<file path="src/rtl/seg7_pkg.sv">
// Shared constants for the 7-segment scan receiver: active-low glyph patterns and FSM state codes.
// Latency: n/a (constants only). Backpressure: n/a.
// Type glyph_t is the decoder result bundle.
package seg7_pkg;

    // abcdefg, active-low: [6]=a ... [0]=g
    localparam logic [6:0] SEG_0     = 7'b0000001;
    localparam logic [6:0] SEG_1     = 7'b1001111;
    localparam logic [6:0] SEG_2     = 7'b0010010;
    localparam logic [6:0] SEG_3     = 7'b0000110;
    localparam logic [6:0] SEG_4     = 7'b1001100;
    localparam logic [6:0] SEG_5     = 7'b0100100;
    localparam logic [6:0] SEG_6     = 7'b0100000;
    localparam logic [6:0] SEG_7     = 7'b0001111;
    localparam logic [6:0] SEG_8     = 7'b0000000;
    localparam logic [6:0] SEG_9     = 7'b0000100;
    localparam logic [6:0] SEG_A     = 7'b0001000;
    localparam logic [6:0] SEG_B     = 7'b1100000;
    localparam logic [6:0] SEG_C     = 7'b0110001;
    localparam logic [6:0] SEG_D     = 7'b1000010;
    localparam logic [6:0] SEG_E     = 7'b0110000;
    localparam logic [6:0] SEG_F     = 7'b0111000;
    localparam logic [6:0] SEG_BLANK = 7'b1111111;

    localparam logic [1:0] ST_IDLE    = 2'd0;
    localparam logic [1:0] ST_SETTLE  = 2'd1;
    localparam logic [1:0] ST_CAPTURE = 2'd2;
    localparam logic [1:0] ST_HOLD    = 2'd3;

    typedef struct packed {
        logic       valid;
        logic       blank;
        logic [3:0] nibble;
    } glyph_t;

endpackage

</file>
<file path="src/rtl/seg7_glyph_decode.sv">
// Maps an active-low abcdefg pattern to {valid, blank, nibble}; blank is not a valid glyph.
// Latency: combinational. Backpressure: none.
// Reusable by the encoder side for self-checks.
module seg7_glyph_decode
    import seg7_pkg::*;
(
    input  logic [6:0] seg_i,
    output glyph_t     glyph_o
);

    always_comb begin
        glyph_o = '{valid: 1'b1, blank: 1'b0, nibble: 4'h0};
        case (seg_i)
            SEG_0:     glyph_o.nibble = 4'h0;
            SEG_1:     glyph_o.nibble = 4'h1;
            SEG_2:     glyph_o.nibble = 4'h2;
            SEG_3:     glyph_o.nibble = 4'h3;
            SEG_4:     glyph_o.nibble = 4'h4;
            SEG_5:     glyph_o.nibble = 4'h5;
            SEG_6:     glyph_o.nibble = 4'h6;
            SEG_7:     glyph_o.nibble = 4'h7;
            SEG_8:     glyph_o.nibble = 4'h8;
            SEG_9:     glyph_o.nibble = 4'h9;
            SEG_A:     glyph_o.nibble = 4'hA;
            SEG_B:     glyph_o.nibble = 4'hB;
            SEG_C:     glyph_o.nibble = 4'hC;
            SEG_D:     glyph_o.nibble = 4'hD;
            SEG_E:     glyph_o.nibble = 4'hE;
            SEG_F:     glyph_o.nibble = 4'hF;
            SEG_BLANK: begin
                glyph_o.valid = 1'b0;
                glyph_o.blank = 1'b1;
            end
            default:   glyph_o.valid = 1'b0;
        endcase
    end

endmodule

</file>
<file path="src/rtl/seg7_scan_decoder.sv">
// Watches a scanned 7-seg bus, waits for each slot to settle, decodes it into the digit word.
// Latency: SETTLE_CYCLES+2 edges from first stable input edge to digit_valid. Backpressure: none, pulses only.
// Optional SEG_ERR_COUNT_EN adds a saturating err_count output.
module seg7_scan_decoder
    import seg7_pkg::*;
#(
    parameter int NUM_DIGITS    = 8,
    parameter int SETTLE_CYCLES = 4
) (
    input  logic                    mclk,
    input  logic                    clr,
    input  logic [NUM_DIGITS-1:0]   AN,
    input  logic [6:0]              a_to_g,
    input  logic                    dp,
    output logic [4*NUM_DIGITS-1:0] digits,
    output logic [NUM_DIGITS-1:0]   dp_vec,
    output logic                    digit_valid,
    output logic                    frame_valid,
    output logic                    seg_err,
    output logic                    an_err
`ifdef SEG_ERR_COUNT_EN
    ,
    output logic [7:0]              err_count
`endif
);

    localparam int            CW      = $clog2(SETTLE_CYCLES + 1);
    localparam int            IW      = (NUM_DIGITS > 1) ? $clog2(NUM_DIGITS) : 1;
    localparam logic [CW-1:0] CNT_MAX = CW'(SETTLE_CYCLES);

    logic [NUM_DIGITS-1:0]   an_s1_q, an_cap_q, seen_q, seen_d, dp_vec_q, dp_vec_d;
    logic [6:0]              seg_s1_q, seg_cap_q;
    logic                    dp_s1_q, dp_cap_q;
    logic [CW-1:0]           cnt_q, cnt_d;
    logic [1:0]              state_q, state_d;
    logic                    an_err_done_q, an_err_done_d;
    logic [4*NUM_DIGITS-1:0] digits_q, digits_d;
    logic                    digit_valid_q, frame_valid_q, seg_err_q, an_err_q;

    logic                    s1_change, an_none, an_one, an_multi;
    logic [NUM_DIGITS-1:0]   an_low;
    logic                    an_err_set, take_sample, write_en, bad_glyph, frame_full;
    logic [IW-1:0]           cap_idx;
    glyph_t                  glyph;

    seg7_glyph_decode u_glyph (
        .seg_i   (seg_cap_q),
        .glyph_o (glyph)
    );

    assign s1_change = (AN != an_s1_q) || (a_to_g != seg_s1_q) || (dp != dp_s1_q);
    assign cnt_d     = s1_change ? '0 : ((cnt_q == CNT_MAX) ? cnt_q : cnt_q + CW'(1));

    assign an_low   = ~an_s1_q;
    assign an_none  = (an_low == '0);
    assign an_one   = !an_none && ((an_low & (an_low - NUM_DIGITS'(1))) == '0);
    assign an_multi = !an_none && !an_one;

    // Capture works from the snapshot taken on SETTLE exit, so an input edge
    // coinciding with that exit cannot corrupt the decoded slot.
    always_comb begin
        cap_idx = '0;
        for (int i = 0; i < NUM_DIGITS; i++) begin
            if (!an_cap_q[i]) cap_idx = IW'(i);
        end
    end

    always_comb begin
        state_d     = state_q;
        an_err_set  = 1'b0;
        take_sample = 1'b0;
        case (state_q)
            ST_IDLE: begin
                if (an_one) begin
                    state_d = ST_SETTLE;
                end else if (an_multi && cnt_q == CNT_MAX && !an_err_done_q) begin
                    an_err_set = 1'b1;
                end
            end
            ST_SETTLE: begin
                if (!an_one) begin
                    state_d = ST_IDLE;
                end else if (cnt_q == CNT_MAX) begin
                    state_d     = ST_CAPTURE;
                    take_sample = 1'b1;
                end
            end
            ST_CAPTURE: state_d = ST_HOLD;
            ST_HOLD: begin
                if (an_s1_q != an_cap_q) begin
                    state_d = ST_IDLE;
                end else if (seg_s1_q != seg_cap_q || dp_s1_q != dp_cap_q) begin
                    state_d = ST_SETTLE;
                end
            end
            default: state_d = ST_IDLE;
        endcase
    end

    assign an_err_done_d = s1_change ? 1'b0 : (an_err_done_q | an_err_set);
    assign write_en      = (state_q == ST_CAPTURE) && glyph.valid;
    assign bad_glyph     = (state_q == ST_CAPTURE) && !glyph.valid && !glyph.blank;
    assign frame_full    = &seen_q;

    always_comb begin
        digits_d = digits_q;
        dp_vec_d = dp_vec_q;
        seen_d   = frame_full ? '0 : seen_q;
        if (write_en) begin
            digits_d[4*cap_idx +: 4] = glyph.nibble;
            dp_vec_d[cap_idx]        = ~dp_cap_q;
            seen_d[cap_idx]          = 1'b1;
        end
    end

    always_ff @(posedge mclk) begin
        if (clr) begin
            an_s1_q       <= '1;
            seg_s1_q      <= SEG_BLANK;
            dp_s1_q       <= 1'b1;
            an_cap_q      <= '1;
            seg_cap_q     <= SEG_BLANK;
            dp_cap_q      <= 1'b1;
            cnt_q         <= '0;
            state_q       <= ST_IDLE;
            an_err_done_q <= 1'b0;
            digits_q      <= '0;
            dp_vec_q      <= '0;
            seen_q        <= '0;
            digit_valid_q <= 1'b0;
            frame_valid_q <= 1'b0;
            seg_err_q     <= 1'b0;
            an_err_q      <= 1'b0;
        end else begin
            an_s1_q       <= AN;
            seg_s1_q      <= a_to_g;
            dp_s1_q       <= dp;
            if (take_sample) begin
                an_cap_q  <= an_s1_q;
                seg_cap_q <= seg_s1_q;
                dp_cap_q  <= dp_s1_q;
            end
            cnt_q         <= cnt_d;
            state_q       <= state_d;
            an_err_done_q <= an_err_done_d;
            digits_q      <= digits_d;
            dp_vec_q      <= dp_vec_d;
            seen_q        <= seen_d;
            digit_valid_q <= write_en;
            frame_valid_q <= frame_full;
            seg_err_q     <= bad_glyph;
            an_err_q      <= an_err_set;
        end
    end

`ifdef SEG_ERR_COUNT_EN
    logic [7:0] err_cnt_q, err_cnt_d;

    // Counts on the same edge the error pulse registers; coincident errors add one.
    always_comb begin
        err_cnt_d = err_cnt_q;
        if ((bad_glyph || an_err_set) && err_cnt_q != 8'hFF) err_cnt_d = err_cnt_q + 8'd1;
    end

    always_ff @(posedge mclk) begin
        if (clr) err_cnt_q <= '0;
        else     err_cnt_q <= err_cnt_d;
    end

    assign err_count = err_cnt_q;
`endif

    assign digits      = digits_q;
    assign dp_vec      = dp_vec_q;
    assign digit_valid = digit_valid_q;
    assign frame_valid = frame_valid_q;
    assign seg_err     = seg_err_q;
    assign an_err      = an_err_q;

endmodule
</file>
<file path="config.mk">
export PLATFORM = ihp-sg13g2
export DESIGN_NAME = seg7_scan_decoder
export DESIGN_NICKNAME = d
export VERILOG_FILES = /design/src/rtl/seg7_pkg.sv /design/src/rtl/seg7_glyph_decode.sv /design/src/rtl/seg7_scan_decoder.sv
export SDC_FILE = /design/constraint.sdc
export NUM_CORES = 1
export LEC_CHECK = 0
export BUFFER_PORTS_ARGS = -buffer_cell sg13g2_buf_2
export CORE_MARGIN = 24
export CORE_UTILIZATION = 26
export DETAILED_ROUTE_END_ITERATION = 12
export GPL_TIMING_DRIVEN = 0
export HOLD_SLACK_MARGIN = 0.08
export PLACE_DENSITY = 0.43
export SYNTH_ARGS = -nofsm -noshare
export SYNTH_HDL_FRONTEND = slang
export SYNTH_SLANG_ARGS = --single-unit
</file>
<file path="constraint.sdc">
create_clock -name mclk -period 1.7 [get_ports mclk]
set_input_delay 0.425 -clock mclk [delete_from_list [all_inputs] [get_ports mclk]]
set_output_delay 0.425 -clock mclk [all_outputs]
set_load 0.01 [all_outputs]
</file>
Word-level counts from Yosys, hierarchy flattened
Index checks and enable logic that the tools add are counted.
- input port bits: 18
- flip-flop bits (word level): 90
- add/sub/neg operators: 3
- $lt $le $gt $ge: 2
- shift-type cells: 2
- reduce and logical (&&, ||, !) cells: 24
- equal/unequal tests: 29
- bitwise logic cells: 5
- mux-type cells: 28
- operator list (operator ; number):
    $pmux 4 s15 ; 1
    $eq 7x6->1 const B ; 5
    $eq 7x7->1 const B ; 5
    $neg 5->34 ; 1
    $shift 4x34->32 const A ; 1
    $shiftx 4x34->32 ; 1
    $bwmux 32 ; 1
    $mux 3 ; 6
    $logic_not 8->1 ; 2
    $mux 8 ; 2
    $ne 8x8->1 ; 2
    $reduce_or 16->1 ; 1
    $eq 7x3->1 const B ; 2
    $eq 7x4->1 const B ; 2
    $ne 7x7->1 ; 2
    $mux 1 ; 10
    $mux 2 ; 5
    $and 8x8->8 ; 1
    $bwmux 8 ; 1
    $logic_and 1x1->1 ; 8
    $not 8->8 ; 1
    $or 8x8->8 ; 1
    $pmux 2 s4 ; 1
    $reduce_and 8->1 ; 1
    other kinds (21) ; 30

Depth between registers and ports, before layout
Gate-level depths: netlist of run 1.
- depth after elaboration: 13
- depth in mapped cells: 10
- depth with buffers taken out: 6

By module
Synthesis of run 1 repeated with hierarchy kept, for this count alone.
- cells, all modules: 519
- area total of the unflattened synthesis: 8772.5 um^2
- modules (own cells, without submodules) (module ; cells an instance ; area each (um^2) ; times used ; sequential area each (um^2)):
    seg7_scan_decoder ; 453 ; 8086.8 ; 1 ; 4409.0
    seg7_glyph_decode ; 66 ; 685.7 ; 1 ; 0.0

Worst setup path after synthesis of run 1
No wires, ideal clock.
- path type: register to register
- from: register an_s1_q[3]
- to: register an_cap_q[2]
- cell stages (with the launch flop): 11
- path buffers: 4
- data arrival time: 1.429 ns
- path slack: 0.152 ns
- required time: 1.581 ns
- period minus slack after synthesis: 1.548 ns
- cell sequence: dfrbpq_1 buf_16 and4_1 buf_8 and4_1 a22oi_1 a221oi_1 buf_8 buf_16 mux2_1 or2_1
- cells in the longest elaborated chain, start to end: 7
- ends and longest elaborated chain (item ; line ; source):
    from (decl) ; seg7_scan_decoder.sv:31 ; logic [NUM_DIGITS-1:0] an_s1_q, an_cap_q, seen_q, seen_d, dp_vec_q, dp_vec_d;
    from (signal assigned) ; seg7_scan_decoder.sv:118 ; an_s1_q <= '1;
    from (signal assigned) ; seg7_scan_decoder.sv:135 ; an_s1_q <= AN;
    $not 8->8 * ; seg7_scan_decoder.sv:54 ; assign an_low = ~an_s1_q;
    $sub 8x1->8 ; seg7_scan_decoder.sv:56 ; assign an_one = !an_none && ((an_low & (an_low - NUM_DIGITS'(1))) == '0);
    $and 8x8->8 ; seg7_scan_decoder.sv:56 ;
    $logic_not 8->1 ; seg7_scan_decoder.sv:56 ;
    $logic_and 1x1->1 * ; seg7_scan_decoder.sv:56 ;
    $mux 1 * ; seg7_scan_decoder.sv:81 ; if (!an_one) begin
    $mux 1 * ; seg7_scan_decoder.sv:72 ; case (state_q)
    to (signal assigned) ; seg7_scan_decoder.sv:139 ; an_cap_q <= an_s1_q;
    to (decl) ; seg7_scan_decoder.sv:31 ;
Every way passes the cells marked *; elsewhere a longest branch is shown, timed or not.
A chain may end at the register's enable or synchronous reset.

Final worst setup path of run 1
- from: register an_s1_q[3]
- to: register seg_cap_q[6]
- cells in the longest elaborated chain, start to end: 7
- ends and longest elaborated chain (item ; line ; source):
    $not 8->8 * ; seg7_scan_decoder.sv:54 ;
    $sub 8x1->8 ; seg7_scan_decoder.sv:56 ;
    $and 8x8->8 ; seg7_scan_decoder.sv:56 ;
    $logic_not 8->1 ; seg7_scan_decoder.sv:56 ;
    $logic_and 1x1->1 * ; seg7_scan_decoder.sv:56 ;
    $mux 1 * ; seg7_scan_decoder.sv:81 ;
    $mux 1 * ; seg7_scan_decoder.sv:72 ;
    to (signal assigned) ; seg7_scan_decoder.sv:140 ; seg_cap_q <= seg_s1_q;
    to (decl) ; seg7_scan_decoder.sv:32 ; logic [6:0] seg_s1_q, seg_cap_q;
Marks and branches as above.

==> metrics, run 1 <==
critical path required time 1890 ps; placed cell area 10360 sq um; Max-Cap Viols 0; DRT iter0 DRCs around 110; CTS tree done; Leakage roughly 1500 nW; Core Area between 30000 and 40000 sq um; DIE AREA 54830 sq um; # Taps 0; final cycle utilization of the critical path 0.9527; CP peak stage delay roughly 250 ps; Synth Cell Area 9010 sq um; drt drc 0; max-fanout violation count 1; HPWL reported at the end of detailed placement 14450 um; Die Ht roughly 230 um; final routed wire length divided by cell count 26.55 um; Worst-Skew Late Latency 300 ps; Syn Area/Cell 18.09 sq um; setup TNS 0 ps; I/O Buffers 60; CP bufs+invs 5; cell mode on critical path buf_16; max frequency 617.5 MHz; Congestion Overflow GR 0; largest net degree at the start of global routing 17; Worst Setup Path Type reg -> reg; Worst Skew 6.132 ps; min-delay worst type reg -> reg; Slew @ Worst Pin 423.9 ps; worst vdd ir a little under 9 mV; CTS Sinks 90; Tot Pwr 5.101 mW; worst-path cell chain buf_16, and4_1, buf_8, and4_1, a22oi_1, a221oi_1, buf_8, buf_16, buf_16, mux2_1, or2_1; critical path endpoint category register; Critical Path Start an_s1_q[3]; Design Area, Final 11290 sq um; synth-to-layout area growth 25.25%; CP Depth 11; NetSw 795.4 uW; Worst Path Max Fanout 8; r2r worst-path depth 11; Worst Slack Setup Final 80.44 ps; Final Setup Violations 0; Mapped Cells 498; hold_sp an_err_done_q; Metal2 Usage GRT 0.1042; Pre-Repair DR Iteration Count 5; Seq/Total Area, Yosys 0.4893; vias in the first global route slightly above 4000; Flop pwr share 0.553; hold buffers post-CTS 0; n_diodes 0; Pint 4.304 mW; total wire length 18530 um; crit path time final 1620 ps; Yosys reg bits 90; FILL cells 2227; hold_ws approximately 260 ps; final hold vios 0; post-route ant nets 0; Post-Place Worst Slack -233.2 ps; status complete, but fails checks; Num CTS Buffers 17; Yosys Warn Count 1; Setup crit start kind register; I/O pin cnt 62; Final Max Tran Viols 0; CP top delay family buffers and inverters; Metal3 Use GR 0.08296; switching portion of total power 0.1559; clock power share 0.413; dominant synthesized flop cell dfrbpq_1; RSZ-0062 raised after global routing no; first-pass GRT wire length 28140 um; Initial Util 0.2673; share of layout cells above drive strength 1 0.1891; critical path arrival 1810 ps; num rows 48; gr busiest metal Metal2; Worst-path clk slew 30 ps; Final GP Congestion 0.5310; maximum clock insertion buffer count 2; Cells after DPL between 600 and 700; failing checks fanout limit; reg2reg start an_s1_q[3]; CP max-delay cell a221oi_1; initial antenna violation count 0; slew margin rel. 0.8309; Vias approximately 3700; die width 234.2 um; H-tree Lvls 4; distinct cell type count after synthesis 33; Power Density 452.0 nW/um^2; fin util 0.3348; cell depth of the worst hold path 1; total track usage 0.04650; Combinational Power Share 0.034; vias per cell 5.325; Root Driver buf_8; Metal4 global-route usage 0.0007966; nets@finish 712; Finished Layout Cells about 700
-- synth_stat cells (4+ instances only) --
library cell   n  share of area
a21o_1         4         0.0056
a21oi_1       16          0.016
a22oi_1        6         0.0072
and2_1         7         0.0070
buf_1         21          0.017
buf_2         14          0.014
buf_4          5         0.0081
buf_8          6          0.016
dfrbpq_1      90           0.49
inv_1         13         0.0079
mux2_1        46          0.093
mux2_2        10          0.022
nand2_1       25          0.020
nand2b_1       5         0.0050
nand3_1        7         0.0070
nand4_1       10          0.012
nor2_1        24          0.019
nor2b_1       52          0.052
nor3_1        18          0.018
nor4_1        12          0.014
o21ai_1       20          0.020
or2_1         33          0.033
xnor2_1       19          0.031
xor2_1        16          0.026
-- cell usage in the layout, fill, tap and decap left out, types with 20 or more instances in the layout --
master / synthesis / layout
buf_2: 14 / 74
o21ai_1: 20 / 20
nor2_1: 24 / 24
dfrbpq_1: 90 / 87
buf_1: 21 / 41
nor2b_1: 52 / 51
nand2_1: 25 / 25
or2_1: 33 / 33
tiehi: 1 / 90
mux2_1: 46 / 46
-- metal layers --
metal,part of all wire,routed length (um)
Metal5,0,0
Metal4,0.021,388
Metal3,0.49,9168
Metal2,0.48,8973
-- sequential cells by signal, summed over array words and instances, names as in the netlist --
| signal | cells |
|---|---|
| seg_err | 1 |
| an_err | 1 |
| cnt_q | 3 |
| frame_valid | 1 |
| seg_s1_q | 7 |
| an_s1_q | 8 |
| seen_q | 8 |
| an_cap_q | 8 |
| dp_cap_q | 1 |
| digit_valid | 1 |
| digits | 32 |
| seg_cap_q | 7 |
| dp_vec | 8 |
| state_q | 2 |
| an_err_done_q | 1 |
| dp_s1_q | 1 |
-- power by group through the flow --
stage               Clock (mW)  Combinational (mW)  Sequential (mW)
floorplan                    0               0.127             2.84
global route              2.24               0.195             2.82
finish                    2.11               0.172             2.82
CTS                       2.17               0.177             2.82
detailed placement           0               0.177             2.84
global placement             0               0.171             2.84
-- timing repair --
action / CTS / global route
endpoints found under the setup margin: 39 / 56
pin swaps: 2 / 5
setup buffers: 2 / 5
gates resized for setup: 12 / 15
-- worst paths after layout --
check	to	slack, ps
hold reg to reg	an_err	260
setup / recovery	seg_cap_q[6]	80
setup reg to reg	seg_cap_q[6]	80
hold / removal	an_err	260
-- logic make-up after synthesis --
family,share of synthesized area
other cells,0.0008055
simple gates,0.2086
buf+inv,0.07773
mux,0.1148
compound gates,0.05233
xor+xnor,0.05638
flops,0.4893
-- final cells by class --
cell class,count,area [sq um],share of cell area
Buffer,48,620.5,0.05498
Multi-Input combinational cell,345,3912,0.3466
Tie cell,90,653.2,0.05788
Clock buffer,17,749.3,0.06640
Inverter,13,70.76,0.006270
Sequential cell,90,4414,0.3912
Timing Repair Buffer,89,832.8,0.07379
Clock inverter,6,32.66,0.002894
Note: power is estimated with default switching activity, not from simulation.
==> inputs of run 2 (changes only) <==
- CORE_UTILIZATION: 26 -> 35
- PLACE_DENSITY: 0.43 -> 0.55
- SYNTH_HIERARCHICAL: not set -> 1
==> metrics, run 2 <==
post-synth top area share 0.5026; Worst Slack Setup Final -86.91 ps; max frequency 559.6 MHz; Final Max Tran Viols 0; critical path required time ~1900 ps; Congestion Overflow GR 0; Finished Layout Cells 766; commonest non-fill, non-tap cell in the layout tiehi; r2r worst-path depth 15; worst hold endpoint an_err; CP max-delay cell dfrbpq_2; Post-Place Worst Slack -667.1 ps; Root Driver buf_8; critical path arrival 1950 ps; vias in the first global route ~4200; vias per cell roughly 5.4; wire length on Metal2 9511 um; Final Setup Violations 36; Power Density 428.6 nW/um^2; Pre-Repair DR Iteration Count 7; crit path time final 1787 ps; maximum clock insertion buffer count 2; placed cell area ~10000 sq um; Tot Pwr slightly above 5 mW; Commonest cells post-synth dfrbpq_1 (90), nand2_1 (50), a21oi_1 (49); Leakage 868.5 nW; max reg flops 32; Worst Setup Path Type reg -> reg; Design Area, Final 11840 sq um; HPWL reported at the end of detailed placement 13930 um; most numerous cell in the Yosys netlist dfrbpq_1; final cycle utilization of the critical path 1.051; critical path endpoint category register; Syn Area/Cell 16.90 sq um; most frequent cells in the layout tiehi (90), dfrbpq_1 (84), buf_2 (77); CP Depth 15; CTS Sinks 90; drt drc 0; Worst-path clk slew 30 ps; Worst-Skew Late Latency 300 ps; dominant synthesized flop cell dfrbpq_1; Final GP Congestion approximately 0.52; final routed wire length divided by cell count 24.09 um; Mapped Cells 519; hold_sp an_err_done_q; Setup crit start kind register; CP peak stage delay 200 ps; CTS tree done; reg2reg start seg_cap_q[3]; cell depth of the worst hold path 1; post-route ant nets 0; Num CTS Buffers 17; # Taps 0; I/O Buffers 61; I/O pin cnt 62; max-fanout violation count 1; RSZ-0062 raised after global routing yes; cell mode on critical path buf_2; Core Area 24470 sq um; total track usage 0.05853; Metal4 wire length 335 um; Seq/Total Area, Yosys 0.5026; top cells by area, synth dfrbpq_1 (50%), xnor2_1 (5.5%), a21oi_1 (5.1%), or2_1 (4.3%), nand2_1 (4.1%); Worst Path Max Fanout 8; num rows 41; DRT iter0 DRCs 163; cell taking the most area after synthesis dfrbpq_1; worst vdd ir 4.981 mV; Die Ht 206.3 um; Vias around 4100; H-tree Lvls 4; worst-path cell chain buf_8, buf_2, or4_1, o21ai_1, a21oi_1, nand4_1, nand3b_1, buf_2, buf_1, or4_1, a21oi_2, buf_2, buf_2, nand2_1, a21oi_1; share of layout cells above drive strength 1 0.2376; Yosys reg bits 90; status complete, but fails checks; Initial Util 0.3584; Max-Cap Viols 0; initial antenna violation count 0; largest net degree at the start of global routing 17; n_diodes 0; wire length on Metal3 8606 um; final hold vios 0; failing checks fanout limit, setup timing; Synth Cell Area 8773 sq um; first-pass GRT wire length 28070 um; nets@finish 780; Yosys Warn Count 4; min-delay worst type reg -> reg; die width around 210 um; hold buffers post-CTS 0; synth-to-layout area growth 34.91%; Worst Skew 4.179 ps; CP bufs+invs 6; FILL cells between 1000 and 1500; distinct cell type count after synthesis 34; DIE AREA 42570 sq um; CP top delay family simple AND/OR/NAND/NOR gates; total wire length about 18000 um; FF-to-FF setup slack -90 ps; slew margin rel. 0.8901; reg2reg end digits[5]; Cells after DPL 698; Slew @ Worst Pin between 200 and 300 ps; hold_ws 253.3 ps
-- run 2: cell count changes after synthesis, sizes merged, moves of 7 or more --
cell	delta
a21oi	+34
mux2	-35
nand2	+25
nand2b	+20
nand3	+11
nor2	+7
nor2b	-49
or2	+11
xnor2	+14
xor2	-13
-- run 2: kinds of logic (layout without fill, tap and decap cells) --
group                     after synthesis  in the layout  share of synthesized area
xor gates and xnor gates               36             36                    0.05957
other                                   1             90                  0.0008273
buffers and inverters                  60            218                    0.07115
AOI/OAI and AO/OA                      81             81                    0.08727
and+or+nand+nor                       230            230                     0.2337
DFF                                    90             90                     0.5026
muxes                                  21             21                    0.04488
-- run 2: layer usage --
layer | global-route usage | share of wire
Metal2 | 0.1387 | 0.52
Metal3 | 0.09933 | 0.47
Metal4 | 0.0001044 | 0.018
Metal5 | 0 | 0
-- run 2: worst register-to-register path: stages (launching register included) --
cell and delay (ps):
dfrbpq_2 200, buf_8 80, buf_2 110, or4_1 170, o21ai_1 50, a21oi_1 80, nand4_1 90, nand3b_1 110
buf_2 130, buf_1 80, or4_1 170, a21oi_2 80, buf_2 100, buf_2 80, nand2_1 50, a21oi_1 90
-- run 2: final cells by class --
type / count / area (sq um) / share of cell area
flip-flops and latches: 90 / 4420 / 0.3734
multi-input cells: 368 / 3915 / 0.3308
repair buffers: 138 / 1439 / 0.1216
clock buffers: 17 / 749.3 / 0.06331
tie cells: 90 / 653.2 / 0.05519
plain buffers: 41 / 537.1 / 0.04538
inverters: 16 / 88.91 / 0.007512
clock inverters: 6 / 32.66 / 0.002759
-- run 2: worst max path at each step --
stage	end	startpoint	slack, ps
2_1_floorplan	digits[0]	seg_cap_q[1]	110
3_3_place_gp	digits[24]	seg_cap_q[1]	-240
3_5_place_dp	digits[25]	seg_cap_q[2]	-670
4_1_cts	digits[26]	seg_cap_q[5]	-70
5_1_grt	digits[5]	seg_cap_q[5]	-230
6_report	digits[5]	seg_cap_q[3]	-90
-- run 2: report_power, final --
group	internal, mW	switching (mW)
combinational	0.0735	0.103
clock	1.42	0.660
sequential	2.81	0.0113
-- run 2: stage by stage --
step	util	TNS, ps
floorplan	-	0
global placement	0.4074	-5010
detailed placement	0.4160	-19940
CTS	0.4689	-1051
global route	0.4836	-7212
finish	0.4836	-1172
-- run 2: repair_timing --
| action | 4_1_cts | 5_1_grt |
|---|---|---|
| endpoints found under the setup margin | 48 | 54 |
| setup buffers | 31 | 25 |
| resized for setup | 61 | 43 |
| pin swaps | 18 | 25 |
==> inputs of run 3 (changes only) <==
- CTS_CLUSTER_DIAMETER: not set -> 40
- REMOVE_ABC_BUFFERS: not set -> 1
==> metrics, run 3 (synthesized netlist as in run 2, its figures left out) <==
# Taps 0; Worst Path Max Fanout 8; final cycle utilization of the critical path 0.9810; die width 206.3 um; final hold vios 0; n_diodes 0; num rows 41; Vias slightly below 4000; Max-Cap Viols 0; total wire length 17570 um; max frequency 599.6 MHz; hold_ws between 200 and 250 ps; Slew @ Worst Pin 571.8 ps; gr busiest metal Metal2; DRT iter0 DRCs ~160; DIE AREA 42570 sq um; most frequent cells in the layout tiehi (90), dfrbpq_1 (85), buf_2 (73); Final Max Tran Viols 0; worst-path cell chain buf_8, buf_4, a21o_1, a21oi_1, o21ai_1, nand4_1, nand3b_1, buf_4, or4_1, a21oi_2, buf_8, buf_16, nand2b_1, a21oi_2; max-fanout violation count 1; maximum clock insertion buffer count 2; HPWL reported at the end of detailed placement 13040 um; H-tree Lvls 4; critical path required time approximately 1900 ps; failing checks fanout limit; status complete, but fails checks; Leakage 880.0 nW; critical path endpoint category register; register area about 4400 sq um; FILL cells 1478; share of layout cells above drive strength 1 0.2065; Worst Skew 14.29 ps; drt drc 0; Die Ht 206.3 um; r2r worst-path depth 14; RSZ-0062 raised after global routing yes; Final Setup Violations 0; final routed wire length divided by cell count 23.71 um; critical path arrival 1850 ps; Worst Setup Path Type reg -> reg; Worst-Skew Late Latency ~310 ps; Root Driver buf_8; Metal2 Usage GRT 0.1359; commonest non-fill, non-tap cell in the layout tiehi; Worst-path clk slew 30 ps; CTS Sinks 90; min-delay worst type reg -> reg; slew margin rel. 0.7720; post-route ant nets 0; total track usage 0.05615; Congestion Overflow GR 0; wire length on Metal3 8109 um; Core Area roughly 24000 sq um; Pre-Repair DR Iteration Count 4; I/O Buffers 61; CP max-delay cell dfrbpq_2; synth-to-layout area growth 29.72%; max reg flops 32; largest net degree at the start of global routing 17; CTS tree done; hold buffers post-CTS 0; nets@finish 755; Finished Layout Cells 741; wire length on Metal2 9269 um; CP peak stage delay 190 ps; Metal3 Use GR 0.09316; Num CTS Buffers 17; area occupied by multi-input gates 3866 sq um; Initial Util 0.3584; first-pass GRT wire length 27030 um; initial antenna violation count 0; Cells after DPL 673; Final GP Congestion 0.5308; Power Density 443.4 nW/um^2; cell depth of the worst hold path 1; vias per cell 5.360; worst vdd ir 9.122 mV; Setup crit start kind register; I/O pin cnt 62; Metal4 wire length 192 um; vias in the first global route just over 4000; crit path time final around 1700 ps; Metal4 global-route usage 0
[run 3: cell types whose count changed in the layout (fill, tap and decap cells not counted), moves of 2 or more]
cell     previous run  this run
a21oi_1            39        43
nand2_2            12         6
buf_8              21        13
buf_2              77        73
nor2_1             23        25
a21oi_2            11         7
buf_16             20        18
nand2_1            38        44
nor2_2              8         6
buf_1              70        60
[run 3: layout make-up]
class	instances	share of cell area
tie cells	90	0.05740
clock buffers	17	0.06585
inverters	16	0.007653
clock inverters	6	0.002870
repair buffers	154	0.1382
flip-flops and latches	90	0.3882
multi-input cells	368	0.3398
[run 3: worst paths after layout]
check	slack [ps]	start	end
setup / recovery	30	seg_cap_q[6]	digits[6]
hold / removal	250	an_err_done_q	an_err
hold reg to reg	250	an_err_done_q	an_err
setup reg to reg	30	seg_cap_q[6]	digits[6]
[run 3: where the power goes]
| group | internal [mW] | switching [mW] | total [mW] |
|---|---|---|---|
| sequential | 2.81 | 0.0196 | 2.83 |
| combinational | 0.0606 | 0.0881 | 0.149 |
| clock | 1.42 | 0.653 | 2.07 |
[run 3: critical path: cells and delay by family (launching register included)]
family | cells | cell delay (ps)
AOI/OAI and AO/OA | 5 | 450
buffers and inverters | 5 | 470
DFF | 1 | 190
and+or+nand+nor | 4 | 450
[run 3: repair_timing]
action / 4_1_cts / 5_1_grt
gates cloned: 0 / 0
endpoints found under the setup margin: 48 / 56
gates resized for setup: 44 / 33
pin swaps: 7 / 25
setup buffers: 21 / 29
[run 3: metal layers]
metal,vias up,part of all wire
Metal1,2147,-
Metal5,-,0
Metal2,1767,0.53
Metal4,0,0.011
Metal3,58,0.46
[run 3: per-stage QoR]
step	setup slack, ps	TNS, ps	instance area (sq um)	power (mW)	utilization
after detailed placement	-614.9	-19910	9783	2.993	0.3997
after global placement	-1046	-40360	9435	2.980	0.3855
after global routing	-38.00	-250.5	11380	5.201	0.4650
after floorplan	-312.6	-8029	8881	2.926	-
after CTS	-12.90	-31.36	10930	5.087	0.4464
final	32.31	0	11380	5.046	0.4650
